--- config.mk ---
export PLATFORM = ihp-sg13g2
export DESIGN_NAME = vdma_wr_burst_engine_flat
export DESIGN_NICKNAME = d
export VERILOG_FILES = /design/src/rtl/vdma_wr_pkg.sv /design/src/rtl/vdma_wr_burst_engine_if.sv /design/src/rtl/vdma_wr_addr_gen.sv /design/src/rtl/vdma_wr_burst_engine.sv /design/src/flat_wrapper.sv
export SDC_FILE = /design/constraint.sdc
export NUM_CORES = 1
export LEC_CHECK = 0
export ABC_AREA = 1
export BUFFER_PORTS_ARGS = -buffer_cell sg13g2_buf_2
export CORE_UTILIZATION = 27
export DETAILED_ROUTE_END_ITERATION = 10
export GPL_TIMING_DRIVEN = 0
export PLACE_DENSITY = 0.46
export SETUP_SLACK_MARGIN = 0.2
export SLEW_MARGIN = 20
export SYNTH_ARGS = -nofsm -noshare
export SYNTH_HDL_FRONTEND = slang
export SYNTH_SLANG_ARGS = --single-unit
export TNS_END_PERCENT = 5
--- constraint.sdc ---
create_clock -name axi_aclk -period 5.1 [get_ports axi_aclk]
set_input_delay 0.255 -clock axi_aclk [delete_from_list [all_inputs] [get_ports axi_aclk]]
set_output_delay 0.255 -clock axi_aclk [all_outputs]
set_load 0.005 [all_outputs]
--- src/rtl/vdma_wr_pkg.sv ---
// Shared types and AXI constants for the VDMA write burst engine.
// Holds the burst FSM state encoding and the AXI burst/response codes.
package vdma_wr_pkg;

    typedef enum logic [1:0] {
        IDLE = 2'd0,
        ADDR = 2'd1,
        DATA = 2'd2,
        RESP = 2'd3
    } state_e;

    localparam logic [1:0] AXI_BURST_INCR = 2'b01;
    localparam logic [1:0] AXI_RESP_OKAY  = 2'b00;

endpackage

--- src/rtl/vdma_wr_burst_engine_if.sv ---
// AXI4 write-channel bundle (AW, W, B) for the VDMA write burst engine.
// master: the engine (drives AW/W, bready); slave: the memory side.
interface vdma_wr_burst_engine_if #(
    parameter int ASIZE     = 29,
    parameter int IDSIZE    = 4,
    parameter int LSIZE     = 9,
    parameter int AXI_DSIZE = 256
) ();

    logic [IDSIZE-1:0]      axi_awid;
    logic [ASIZE-1:0]       axi_awaddr;
    logic [LSIZE-1:0]       axi_awlen;
    logic [2:0]             axi_awsize;
    logic [1:0]             axi_awburst;
    logic                   axi_awvalid;
    logic                   axi_awready;
    logic [AXI_DSIZE-1:0]   axi_wdata;
    logic [AXI_DSIZE/8-1:0] axi_wstrb;
    logic                   axi_wlast;
    logic                   axi_wvalid;
    logic                   axi_wready;
    logic [IDSIZE-1:0]      axi_bid;
    logic [1:0]             axi_bresp;
    logic                   axi_bvalid;
    logic                   axi_bready;

    modport master (
        output axi_awid, axi_awaddr, axi_awlen, axi_awsize,
        output axi_awburst, axi_awvalid,
        input  axi_awready,
        output axi_wdata, axi_wstrb, axi_wlast, axi_wvalid,
        input  axi_wready,
        input  axi_bid, axi_bresp, axi_bvalid,
        output axi_bready
    );

    modport slave (
        input  axi_awid, axi_awaddr, axi_awlen, axi_awsize,
        input  axi_awburst, axi_awvalid,
        output axi_awready,
        input  axi_wdata, axi_wstrb, axi_wlast, axi_wvalid,
        output axi_wready,
        output axi_bid, axi_bresp, axi_bvalid,
        input  axi_bready
    );

endinterface

--- src/rtl/vdma_wr_addr_gen.sv ---
// Frame/line/beat bookkeeping: base address, beat offset, line count,
// frame arming and completion. Ports: fsync/base/stride/geometry in;
// busy/retire from the FSM; go, len, addr and frame_done out.
module vdma_wr_addr_gen #(
    parameter int ASIZE      = 29,
    parameter int BURST_LEN  = 128,
    parameter int BYTES_LOG2 = 5
) (
    input  logic             clk_i,
    input  logic             rst_ni,
    input  logic             fsync_i,
    input  logic [ASIZE-1:0] baseaddr_i,
    input  logic [ASIZE-1:0] line_stride_i,
    input  logic [15:0]      line_beats_i,
    input  logic [15:0]      vlines_i,
    input  logic             busy_i,
    input  logic             retire_i,
    input  logic [15:0]      retire_len_i,
    output logic             go_o,
    output logic [15:0]      len_o,
    output logic [ASIZE-1:0] addr_o,
    output logic             frame_done_o
);

    logic [ASIZE-1:0] line_base_q, line_base_d;
    logic [ASIZE-1:0] sync_base_q, sync_base_d;
    logic [15:0]      beat_off_q, beat_off_d;
    logic [15:0]      line_cnt_q, line_cnt_d;
    logic             armed_q, armed_d;
    logic             sync_pend_q, sync_pend_d;
    logic [15:0]      remain;
    logic [16:0]      beat_sum;
    logic             done;
    logic             activate;

    assign remain = line_beats_i - beat_off_q;
    assign len_o  = (remain > 16'(BURST_LEN)) ? 16'(BURST_LEN) : remain;
    assign addr_o = line_base_q + (ASIZE'(beat_off_q) << BYTES_LOG2);

    // An empty geometry completes the frame on the first armed cycle.
    assign done = armed_q && (line_beats_i == 16'd0 ||
                              vlines_i == 16'd0 ||
                              line_cnt_q >= vlines_i);
    assign frame_done_o = done;
    assign go_o         = armed_q && !done;

    assign beat_sum = {1'b0, beat_off_q} + {1'b0, retire_len_i};

    // A frame sync seen mid-burst is parked until the burst retires.
    assign activate = (fsync_i && (!busy_i || retire_i)) ||
                      (retire_i && sync_pend_q);

    always_comb begin
        line_base_d = line_base_q;
        sync_base_d = sync_base_q;
        beat_off_d  = beat_off_q;
        line_cnt_d  = line_cnt_q;
        armed_d     = armed_q;
        sync_pend_d = sync_pend_q;
        if (done) begin
            armed_d = 1'b0;
        end
        if (retire_i) begin
            if (beat_sum >= {1'b0, line_beats_i}) begin
                beat_off_d  = 16'd0;
                line_base_d = line_base_q + line_stride_i;
                line_cnt_d  = line_cnt_q + 16'd1;
            end else begin
                beat_off_d = beat_sum[15:0];
            end
        end
        if (fsync_i && busy_i && !retire_i) begin
            sync_pend_d = 1'b1;
            sync_base_d = baseaddr_i;
        end
        if (activate) begin
            line_base_d = fsync_i ? baseaddr_i : sync_base_q;
            beat_off_d  = 16'd0;
            line_cnt_d  = 16'd0;
            armed_d     = 1'b1;
            sync_pend_d = 1'b0;
        end
    end

    always_ff @(posedge clk_i or negedge rst_ni) begin
        if (!rst_ni) begin
            line_base_q <= '0;
            sync_base_q <= '0;
            beat_off_q  <= '0;
            line_cnt_q  <= '0;
            armed_q     <= 1'b0;
            sync_pend_q <= 1'b0;
        end else begin
            line_base_q <= line_base_d;
            sync_base_q <= sync_base_d;
            beat_off_q  <= beat_off_d;
            line_cnt_q  <= line_cnt_d;
            armed_q     <= armed_d;
            sync_pend_q <= sync_pend_d;
        end
    end

endmodule

--- src/rtl/vdma_wr_burst_engine.sv ---
// VDMA write burst engine: moves FIFO words to AXI as single-outstanding
// INCR bursts, line by line. Ports: clock/reset, frame control (enable,
// fsync, geometry), FIFO (count/data/rd_en), status (frame_done,
// bresp_err, pend_in/pend_out) and the AXI write bundle `axi`.
// Optional feature macro: VDMA_WR_PEND_EN (external pend hold/report).
module vdma_wr_burst_engine
    import vdma_wr_pkg::*;
#(
    parameter int ASIZE     = 29,
    parameter int IDSIZE    = 4,
    parameter int ID        = 0,
    parameter int LSIZE     = 9,
    parameter int AXI_DSIZE = 256,
    parameter int BURST_LEN = 128
) (
    input  logic                 axi_aclk,
    input  logic                 axi_resetn,
    input  logic                 enable,
    input  logic                 fsync,
    input  logic [ASIZE-1:0]     baseaddr,
    input  logic [ASIZE-1:0]     line_stride,
    input  logic [15:0]          line_beats,
    input  logic [15:0]          vlines,
    input  logic [9:0]           fifo_count,
    input  logic [AXI_DSIZE-1:0] fifo_data,
    output logic                 fifo_rd_en,
    output logic                 frame_done,
    output logic                 bresp_err,
    input  logic                 pend_in,
    output logic                 pend_out,
    vdma_wr_burst_engine_if.master axi
);

    localparam int BYTES_LOG2 = $clog2(AXI_DSIZE / 8);

    state_e           state_q, state_d;
    logic [ASIZE-1:0] awaddr_q, awaddr_d;
    logic [LSIZE-1:0] awlen_q, awlen_d;
    logic [15:0]      len_q, len_d;
    logic [15:0]      beat_q, beat_d;
    logic             bresp_err_q, bresp_err_d;
    logic             go;
    logic [15:0]      len;
    logic [ASIZE-1:0] addr;
    logic             pend_ok;
    logic             start;
    logic             retire;
    logic             wvalid;
    logic             wlast;
    logic             unused_bid;

    vdma_wr_addr_gen #(
        .ASIZE      (ASIZE),
        .BURST_LEN  (BURST_LEN),
        .BYTES_LOG2 (BYTES_LOG2)
    ) u_addr_gen (
        .clk_i         (axi_aclk),
        .rst_ni        (axi_resetn),
        .fsync_i       (fsync),
        .baseaddr_i    (baseaddr),
        .line_stride_i (line_stride),
        .line_beats_i  (line_beats),
        .vlines_i      (vlines),
        .busy_i        (state_q != IDLE),
        .retire_i      (retire),
        .retire_len_i  (len_q),
        .go_o          (go),
        .len_o         (len),
        .addr_o        (addr),
        .frame_done_o  (frame_done)
    );

`ifdef VDMA_WR_PEND_EN
    assign pend_ok  = !pend_in;
    assign pend_out = (state_q != IDLE);
`else
    logic unused_pend;
    assign unused_pend = pend_in;
    assign pend_ok     = 1'b1;
    assign pend_out    = 1'b0;
`endif

    assign unused_bid = ^axi.axi_bid;

    // A same-cycle fsync wins over starting a burst of the old frame.
    assign start = go && !fsync && enable && pend_ok &&
                   (len != 16'd0) && ({6'd0, fifo_count} >= len);

    // W is withheld while the FIFO is empty so it can never be over-read.
    assign wvalid = (state_q == DATA) && (fifo_count != 10'd0);
    assign wlast  = (state_q == DATA) && (beat_q == len_q - 16'd1);

    assign axi.axi_awid    = IDSIZE'(ID);
    assign axi.axi_awaddr  = awaddr_q;
    assign axi.axi_awlen   = awlen_q;
    assign axi.axi_awsize  = 3'(BYTES_LOG2);
    assign axi.axi_awburst = AXI_BURST_INCR;
    assign axi.axi_awvalid = (state_q == ADDR);
    assign axi.axi_wdata   = fifo_data;
    assign axi.axi_wstrb   = '1;
    assign axi.axi_wlast   = wlast;
    assign axi.axi_wvalid  = wvalid;
    assign axi.axi_bready  = (state_q == RESP);
    assign fifo_rd_en      = wvalid && axi.axi_wready;
    assign bresp_err       = bresp_err_q;

    always_comb begin
        state_d     = state_q;
        awaddr_d    = awaddr_q;
        awlen_d     = awlen_q;
        len_d       = len_q;
        beat_d      = beat_q;
        bresp_err_d = bresp_err_q;
        retire      = 1'b0;
        unique case (state_q)
            IDLE: begin
                if (start) begin
                    state_d  = ADDR;
                    awaddr_d = addr;
                    awlen_d  = LSIZE'(len - 16'd1);
                    len_d    = len;
                end
            end
            ADDR: begin
                if (axi.axi_awready) begin
                    state_d = DATA;
                    beat_d  = 16'd0;
                end
            end
            DATA: begin
                if (fifo_rd_en) begin
                    beat_d = beat_q + 16'd1;
                    if (wlast) begin
                        state_d = RESP;
                    end
                end
            end
            RESP: begin
                if (axi.axi_bvalid) begin
                    state_d = IDLE;
                    retire  = 1'b1;
                    if (axi.axi_bresp != AXI_RESP_OKAY) begin
                        bresp_err_d = 1'b1;
                    end
                end
            end
            default: state_d = IDLE;
        endcase
    end

    always_ff @(posedge axi_aclk or negedge axi_resetn) begin
        if (!axi_resetn) begin
            state_q     <= IDLE;
            awaddr_q    <= '0;
            awlen_q     <= '0;
            len_q       <= '0;
            beat_q      <= '0;
            bresp_err_q <= 1'b0;
        end else begin
            state_q     <= state_d;
            awaddr_q    <= awaddr_d;
            awlen_q     <= awlen_d;
            len_q       <= len_d;
            beat_q      <= beat_d;
            bresp_err_q <= bresp_err_d;
        end
    end

endmodule

--- src/flat_wrapper.sv ---
// flat-port wrapper written by rule: the top's interface ports become plain ports
module vdma_wr_burst_engine_flat import vdma_wr_pkg::*;
#(
    parameter int ASIZE     = 29,
    parameter int IDSIZE    = 4,
    parameter int ID        = 0,
    parameter int LSIZE     = 9,
    parameter int AXI_DSIZE = 256,
    parameter int BURST_LEN = 128
)
  (axi_aclk, axi_resetn, enable, fsync, baseaddr, line_stride, line_beats, vlines, fifo_count, fifo_data, fifo_rd_en, frame_done, bresp_err, pend_in, pend_out, axi_axi_awid, axi_axi_awaddr, axi_axi_awlen, axi_axi_awsize, axi_axi_awburst, axi_axi_awvalid, axi_axi_awready, axi_axi_wdata, axi_axi_wstrb, axi_axi_wlast, axi_axi_wvalid, axi_axi_wready, axi_axi_bid, axi_axi_bresp, axi_axi_bvalid, axi_axi_bready);
  vdma_wr_burst_engine_if #(.ASIZE(ASIZE), .IDSIZE(IDSIZE), .LSIZE(LSIZE), .AXI_DSIZE(AXI_DSIZE)) axi_i ();
  input  logic axi_aclk;
  input  logic axi_resetn;
  input  logic enable;
  input  logic fsync;
  input  logic [ASIZE-1:0] baseaddr;
  input  logic [ASIZE-1:0] line_stride;
  input  logic [15:0] line_beats;
  input  logic [15:0] vlines;
  input  logic [9:0] fifo_count;
  input  logic [AXI_DSIZE-1:0] fifo_data;
  output logic fifo_rd_en;
  output logic frame_done;
  output logic bresp_err;
  input  logic pend_in;
  output logic pend_out;
  output wire logic [$bits(axi_i.axi_awid)-1:0] axi_axi_awid;
  output wire logic [$bits(axi_i.axi_awaddr)-1:0] axi_axi_awaddr;
  output wire logic [$bits(axi_i.axi_awlen)-1:0] axi_axi_awlen;
  output wire logic [$bits(axi_i.axi_awsize)-1:0] axi_axi_awsize;
  output wire logic [$bits(axi_i.axi_awburst)-1:0] axi_axi_awburst;
  output wire logic [$bits(axi_i.axi_awvalid)-1:0] axi_axi_awvalid;
  input wire logic [$bits(axi_i.axi_awready)-1:0] axi_axi_awready;
  output wire logic [$bits(axi_i.axi_wdata)-1:0] axi_axi_wdata;
  output wire logic [$bits(axi_i.axi_wstrb)-1:0] axi_axi_wstrb;
  output wire logic [$bits(axi_i.axi_wlast)-1:0] axi_axi_wlast;
  output wire logic [$bits(axi_i.axi_wvalid)-1:0] axi_axi_wvalid;
  input wire logic [$bits(axi_i.axi_wready)-1:0] axi_axi_wready;
  input wire logic [$bits(axi_i.axi_bid)-1:0] axi_axi_bid;
  input wire logic [$bits(axi_i.axi_bresp)-1:0] axi_axi_bresp;
  input wire logic [$bits(axi_i.axi_bvalid)-1:0] axi_axi_bvalid;
  output wire logic [$bits(axi_i.axi_bready)-1:0] axi_axi_bready;
  assign axi_axi_awid = axi_i.axi_awid;
  assign axi_axi_awaddr = axi_i.axi_awaddr;
  assign axi_axi_awlen = axi_i.axi_awlen;
  assign axi_axi_awsize = axi_i.axi_awsize;
  assign axi_axi_awburst = axi_i.axi_awburst;
  assign axi_axi_awvalid = axi_i.axi_awvalid;
  assign axi_i.axi_awready = axi_axi_awready;
  assign axi_axi_wdata = axi_i.axi_wdata;
  assign axi_axi_wstrb = axi_i.axi_wstrb;
  assign axi_axi_wlast = axi_i.axi_wlast;
  assign axi_axi_wvalid = axi_i.axi_wvalid;
  assign axi_i.axi_wready = axi_axi_wready;
  assign axi_i.axi_bid = axi_axi_bid;
  assign axi_i.axi_bresp = axi_axi_bresp;
  assign axi_i.axi_bvalid = axi_axi_bvalid;
  assign axi_axi_bready = axi_i.axi_bready;
  vdma_wr_burst_engine #(.ASIZE(ASIZE), .IDSIZE(IDSIZE), .ID(ID), .LSIZE(LSIZE), .AXI_DSIZE(AXI_DSIZE), .BURST_LEN(BURST_LEN)) u_core (.axi_aclk(axi_aclk), .axi_resetn(axi_resetn), .enable(enable), .fsync(fsync), .baseaddr(baseaddr), .line_stride(line_stride), .line_beats(line_beats), .vlines(vlines), .fifo_count(fifo_count), .fifo_data(fifo_data), .fifo_rd_en(fifo_rd_en), .frame_done(frame_done), .bresp_err(bresp_err), .pend_in(pend_in), .pend_out(pend_out), .axi(axi_i));
endmodule
; ---- Word-level counts from Yosys, hierarchy flattened
; Cells that the tools add are included.
[classes]
n_addsub = 8
mul = 0
div_mod_pow = 0
order_cmp = 4
n_eq_ne = 9
shifts = 0
n_mux = 26
bitwise = 0
reduce_logical = 38
[ops]
columns = op, count
row1 = $mux 16, 9
row2 = $mux 29, 4
row3 = $add 16x1->16 const B, 2
row4 = $logic_not 16->1, 2
row5 = $pmux 16 s2, 1
row6 = $add 29x21->29, 1
row7 = $add 29x29->29, 1
row8 = $add 16x16->17, 1
row9 = $ge 17x16->1, 1
row10 = $eq 16x16->1, 1
row11 = $ge 10x16->1, 1
row12 = $ge 16x16->1, 1
row13 = $gt 16x8->1 const B, 1
row14 = $reduce_bool 16->1, 1
row15 = $sub 16x1->16 const B, 1
row16 = $sub 16x16->16, 1
row17 = $reduce_bool 2->1, 7
row18 = $logic_and 1x1->1, 13
row19 = $mux 2, 5
row20 = $reduce_bool 10->1, 1
row21 = $sub 9x1->9 const B, 1
row22 = $pmux 2 s4, 1
row23 = $mux 1, 6
row24 = $ne 2x2->1 const B, 3
row25 = other kinds (9), 19
[totals]
reg_bits = 165
latchBits = 0
ramBits = 0
romBits = 0
inputBits = 370
output_inout_bits = 343
wordCells = 97
mem_count = 0

; ---- Depth between registers and ports, before layout
[logic_depth]
ltp_word = 12
mapped_depth = 35
depth_no_buf = 32

; ---- By module
; Synthesis repeated with hierarchy kept, for this count alone.
[hier_totals]
hier_cells = 1988
area_unflattened_um2 = 23780.5
[by_module_without_submodules]
columns = mod, n_inst, cells_per_inst, area_per_inst_um2, seq_area_each_um2
row1 = vdma_wr_addr_gen, 1, 1272, 14790.3, 4507.0
row2 = vdma_wr_burst_engine, 1, 716, 8990.1, 3576.2

; ---- Worst setup path before layout
; Ideal clock, no wire load.
[synth_timing]
path_kind = register -> register
start = register u_core.u_addr_gen.beat_off_q[1]
end = register u_core.awlen_q[7] (netlist: u_core.axi.axi_awlen[7])
setup_ns = 0.116
t_arrival_ns = 2.570
required_ns = 4.984
setup_slack_ns = 2.414
stages_incl_launch_ff = 34
path_buffers = 4
period_less_slack_ns = 2.686
path_cell_list = dfrbpq_1 > buf_8 > xnor2_1 > a21oi_2 > nand2_2 > nand3_1 > nand3_1 > nand3_1 > nand2_2 > nand3_1 > nand2_2 > nand3_1 > nand2_2 > nand3_1 > nor2b_1 > nor2_1 > nand2_1 > nor2_2 > nand2_1 > nor2_2 > nand2_2 > nor2_2 > nor2_1 > a21oi_2 > nand2_2 > nand2_2 > nand2_2 > nand2_2 > nand2_2 > buf_8 > nand3_1 > buf_8 > buf_16 > and2_1
[synth_via]
elab_chain_cells = 7
elab_cells_between_ends = 9
classes_between = add/sub (2) / order compare (2) / mux (1) / reduce/logical (4)
[synth_lines]
columns = item, line_no
row1 = start: declaration, vdma_wr_addr_gen.sv:27  ; logic [15:0] beat_off_q, beat_off_d;
row2 = start signal: assignment, vdma_wr_addr_gen.sv:96  ; beat_off_q <= beat_off_d;
row3 = $sub 16x16->16 *, vdma_wr_addr_gen.sv:36  ; assign remain = line_beats_i - beat_off_q;
row4 = $gt 16x8->1, vdma_wr_addr_gen.sv:37  ; assign len_o = (remain > 16'(BURST_LEN)) ? 16'(BURST_LEN) : remain;
row5 = $mux 16 *, vdma_wr_addr_gen.sv:37
row6 = branches (longest 4 deep; another with $ge 10x16->1), -
row7 = end signal: assignment, vdma_wr_burst_engine.sv:162  ; awlen_q <= awlen_d;
row8 = end: declaration, vdma_wr_burst_engine.sv:38  ; logic [LSIZE-1:0] awlen_q, awlen_d;
; Mark *: on every way between the ends.
; A chain may end at the register's enable or synchronous reset.

; ---- Final worst setup path
[layout_timing]
start = register u_core.u_addr_gen.beat_off_q[1]
end = register u_core.awaddr_q[13] (netlist: u_core.axi.axi_awaddr[13])
[layout_via]
elab_chain_cells = 7
elab_cells_between_ends = 9
classes_between = add/sub (2) / order compare (2) / mux (1) / reduce/logical (4)
[layout_lines]
columns = item, line_no
row1 = branches (longest 7 deep; another with $sub 16x16->16), -
row2 = end signal: assignment, vdma_wr_burst_engine.sv:161  ; awaddr_q <= awaddr_d;
row3 = end: declaration, vdma_wr_burst_engine.sv:37  ; logic [ASIZE-1:0] awaddr_q, awaddr_d;
; Several ways; the timed one is not identified.

==> key figures <==
Yosys
  • Synth Cell Area: 22800 sq um
  • Most frequent cell after synthesis: nand2_1
  • Flops & latches, synth: 156
  • Commonest cells in the netlist: nand2_1 (399), buf_1 (351), inv_1 (223), dfrbpq_1 (156), o21ai_1 (130)
  • Syn avg cell area: 11.6 sq um
  • Ys flop type: dfrbpq_1
  • Syn Inst Count: 1961
  • Yosys top cell area share: 0.335
  • Number of distinct library cells after synthesis: 38
  • Sequential fraction of the synthesis area: 0.335
  • Synth warn: 1
  • Largest cells by area after synthesis: dfrbpq_1 (34%), nand2_1 (13%), buf_1 (11%), inv_1 (5.3%), o21ai_1 (5.2%)
  • Largest area contributor in the netlist: dfrbpq_1

Power and ir drop
  • Internal: 4570 uW
  • Switching power: 2110 uW
  • Sequential cell fraction of total power: 0.372
  • Pwr per Cell Area: 226 nW/um^2
  • Sw Share: 0.316
  • VDD IR-drop max: 6.58 mV
  • Clock power frac: 0.288
  • Comb power frac: 0.340
  • Lkg Pwr: 3.52 uW

Clocking
  • Num Clock Sinks: 156
  • # Post-CTS Setup Buffers: 0
  • CTS max path bufs: 3
  • Resize count post-CTS: 0
  • Cts hold-fix bufs: 0
  • Clk Latency, worst-skew pair: 0.29 ns
  • Max H-tree Level: 5
  • Root buffer cell: buf_16
  • TritonCTS Buffers: 49
  • CTS tree: done
  • Worst-path clk slew: 0.02 ns

Global routing
  • Gr usage total: 0.0884
  • First-pass GRT wire length: 106000 microns
  • Initial antenna violation count: 0
  • Grt total ovfl: 0
  • Largest net degree at the start of global routing: 17
  • Vias in the first global route: 14100

Status
  • Status: complete, but fails checks
  • Failing checks: max-fanout violations

Run
  • Maxcap violations: 0

STA
  • Hold Vio Cnt, Final: 0
  • Crit path time final: 4.11 ns
  • Setup TNS: 0 ns
  • Worst slew pin tran: 0.455 ns
  • Max-fanout violation count: 1
  • FMAX: 0.243 GHz
  • Final period util: 0.806
  • Final setup violating endpoints: 0
  • Pins Over Slew Limit: 0
  • RSZ-0062 raised after global routing: false
  • Worst rel slew slack: 0.818
  • Clk_skew: 0.00442 ns

Critical path
  • Worst-case reg-to-reg path depth: 37
  • Worst stage delay on the critical path: 0.33 ns
  • Slowest cell on the critical path: buf_1
  • CP endpoint: u_core.axi.axi_awaddr[13]
  • Crit path capture type: flip-flop
  • Worst path buffer plus inverter count: 7
  • Reg-to-reg endpoint: u_core.axi.axi_awaddr[13]
  • Critical Path Source Type: flip-flop
  • Crit-path max FO: 8
  • Most used cell, CP: nand2_2
  • Worst Setup SP: u_core.u_addr_gen.beat_off_q[1]
  • CP Depth: 37
  • Worst r2r src: u_core.u_addr_gen.beat_off_q[1]
  • Kind of cell adding the most delay to the critical path: simple AND/OR/NAND/NOR gates
  • Internal reg-to-reg setup slack: 0.99 ns
  • CP Class: flip-flop to flip-flop
  • Worst EP arrival: 4.28 ns
  • CP required: 5.27 ns

Place
  • PortBufs: 402
  • DP Wirelength: 64800 microns
  • Placer congestion estimate: 0.689
  • DP Cell Count: 2482

Floorplanning
  • Die W: 325 microns
  • I/O Pins: 713
  • Die Ht: 325 microns
  • Starting density of the core: 0.274
  • Row count: 76
  • Tap cells: 0
  • Die area: 106000 sq um
  • Core region area: 83300 sq um

Finish
  • # diodes: 0
  • Final non-filler cell total: 2535
  • Multi-input gate area: 10900 sq um
  • Register area: 7640 sq um
  • Area growth, synth to finish: 29.6%
  • Layout cell share with drive strength beyond 1: 0.212
  • Fill cells: 5592
  • Fin nets: 2903

Detailed routing
  • DRC viols: 0
  • Initial DRC Count: 586
  • Antenna Nets Post-Route: 0
  • Post-Route WL: 74400 microns
  • First-pass DRT Iterations: 4
  • Routed len/inst: 29.4 microns
  • DR vias: 13500
  • DR vias/cell: 5.33

Min path
  • Path category of the worst min-delay check: primary input to flip-flop
[worst reg2reg max path: cells and delay by family, from the launching register on]
kind                      cells  stage delay, ns
AOI/OAI and AO/OA             2            0.19
DFF                           1            0.18
buffers and inverters         7            1.17
and+or+nand+nor              27            2.29
xor gates and xnor gates      1            0.16
[metrics by stage]
stage	hold slack (ns)	util	setup slack (ns)	power, uW	instance area, sq um
floorplan	0.268	-	2.41	3930	23100
finish	0.155	0.355	0.989	6680	29500
global route	0.114	0.355	0.569	7090	29500
CTS	0.111	0.355	0.925	6720	29500
global placement	0.278	0.321	1.65	4700	26700
detailed placement	0.277	0.328	0.831	4770	27300
[worst min path at each step]
| stage | from | endpoint | cells after the start |
|---|---|---|---|
| after detailed placement | u_core.bresp_err | u_core.bresp_err | 1 |
| final | baseaddr[18] | u_core.u_addr_gen.sync_base_q[18] | 3 |
| after global routing | baseaddr[27] | u_core.u_addr_gen.sync_base_q[27] | 3 |
| after CTS | axi_axi_bresp[1] | u_core.bresp_err | 3 |
| after global placement | u_core.axi.axi_awaddr[10] | u_core.axi.axi_awaddr[10] | 2 |
| after floorplan | u_core.u_addr_gen.sync_base_q[2] | u_core.u_addr_gen.sync_base_q[2] | 2 |
[cells by family after synthesis]
logic type	count (synthesis)	share of synthesized area
muxes	6	0.00478
and+or+nand+nor	865	0.317
DFF	156	0.335
other	2	0.000637
buffers and inverters	597	0.185
AOI/OAI and AO/OA	256	0.107
xor gates and xnor gates	79	0.0503
[final cells by class]
cell class / instances / share of cell area
buffer: 372 / 0.101
inverter: 225 / 0.0417
clock buffer: 49 / 0.0752
timing repair buffer: 481 / 0.143
tie: 42 / 0.0103
sequential: 156 / 0.259
clock inverter: 4 / 0.000737
multi-input combinational: 1206 / 0.369
[cell usage in the layout, fill, tap and decap left out]
cell and instances:
inv_2 1, a21oi_1 83, inv_1 227, buf_8 5, a21o_1 8, a22oi_1 30, nand3_1 75, o21ai_1 130
nand2b_2 1, nor2_1 124, a21oi_2 2, buf_16 53, nand2_1 399, dfrbpq_1 156, nand2b_1 58, nor3_1 22
tiehi 35, buf_1 430, buf_2 407, tielo 7, buf_4 7, and2_1 7, xnor2_1 56, and4_1 1
or2_1 2, inv_4 1, and3_1 2, or3_1 1, nand4_1 69, nor4_1 9, mux2_1 6, nand3b_1 8
xor2_1 23, nor2_2 6, nor3_2 2, a221oi_1 3, nand2_2 53, nor2b_1 26
[power groups by stage]
stage / sequential (uW) / combinational [uW] / clock [uW]
final: 2490 / 2270 / 1930
after detailed placement: 2500 / 2270 / 0
after floorplan: 2430 / 1500 / 0
after global routing: 2530 / 2550 / 2000
after CTS: 2490 / 2280 / 1950
after global placement: 2510 / 2190 / 0
[registers in the layout, summed over array words and instances, names as in the netlist]
register	count
u_core.axi.axi_awaddr	29
u_core.axi.axi_awlen	8
u_core.beat_q	16
u_core.bresp_err	1
u_core.len_q	8
u_core.state_q	2
u_core.u_addr_gen.armed_q	1
u_core.u_addr_gen.beat_off_q	16
u_core.u_addr_gen.line_base_q	29
u_core.u_addr_gen.line_cnt_q	16
u_core.u_addr_gen.sync_base_q	29
u_core.u_addr_gen.sync_pend_q	1
[routing by layer]
metal   track usage  routed length [microns]  share of wire  up-vias
Metal3        0.147                    33700           0.45      218
Metal4     0.000562                     1350          0.018        2
Metal2        0.212                    39300           0.53     6113
Metal5            0                       13        0.00017        -
Metal1            -                        -              -     7175
Power figures use the tool's default switching activity.
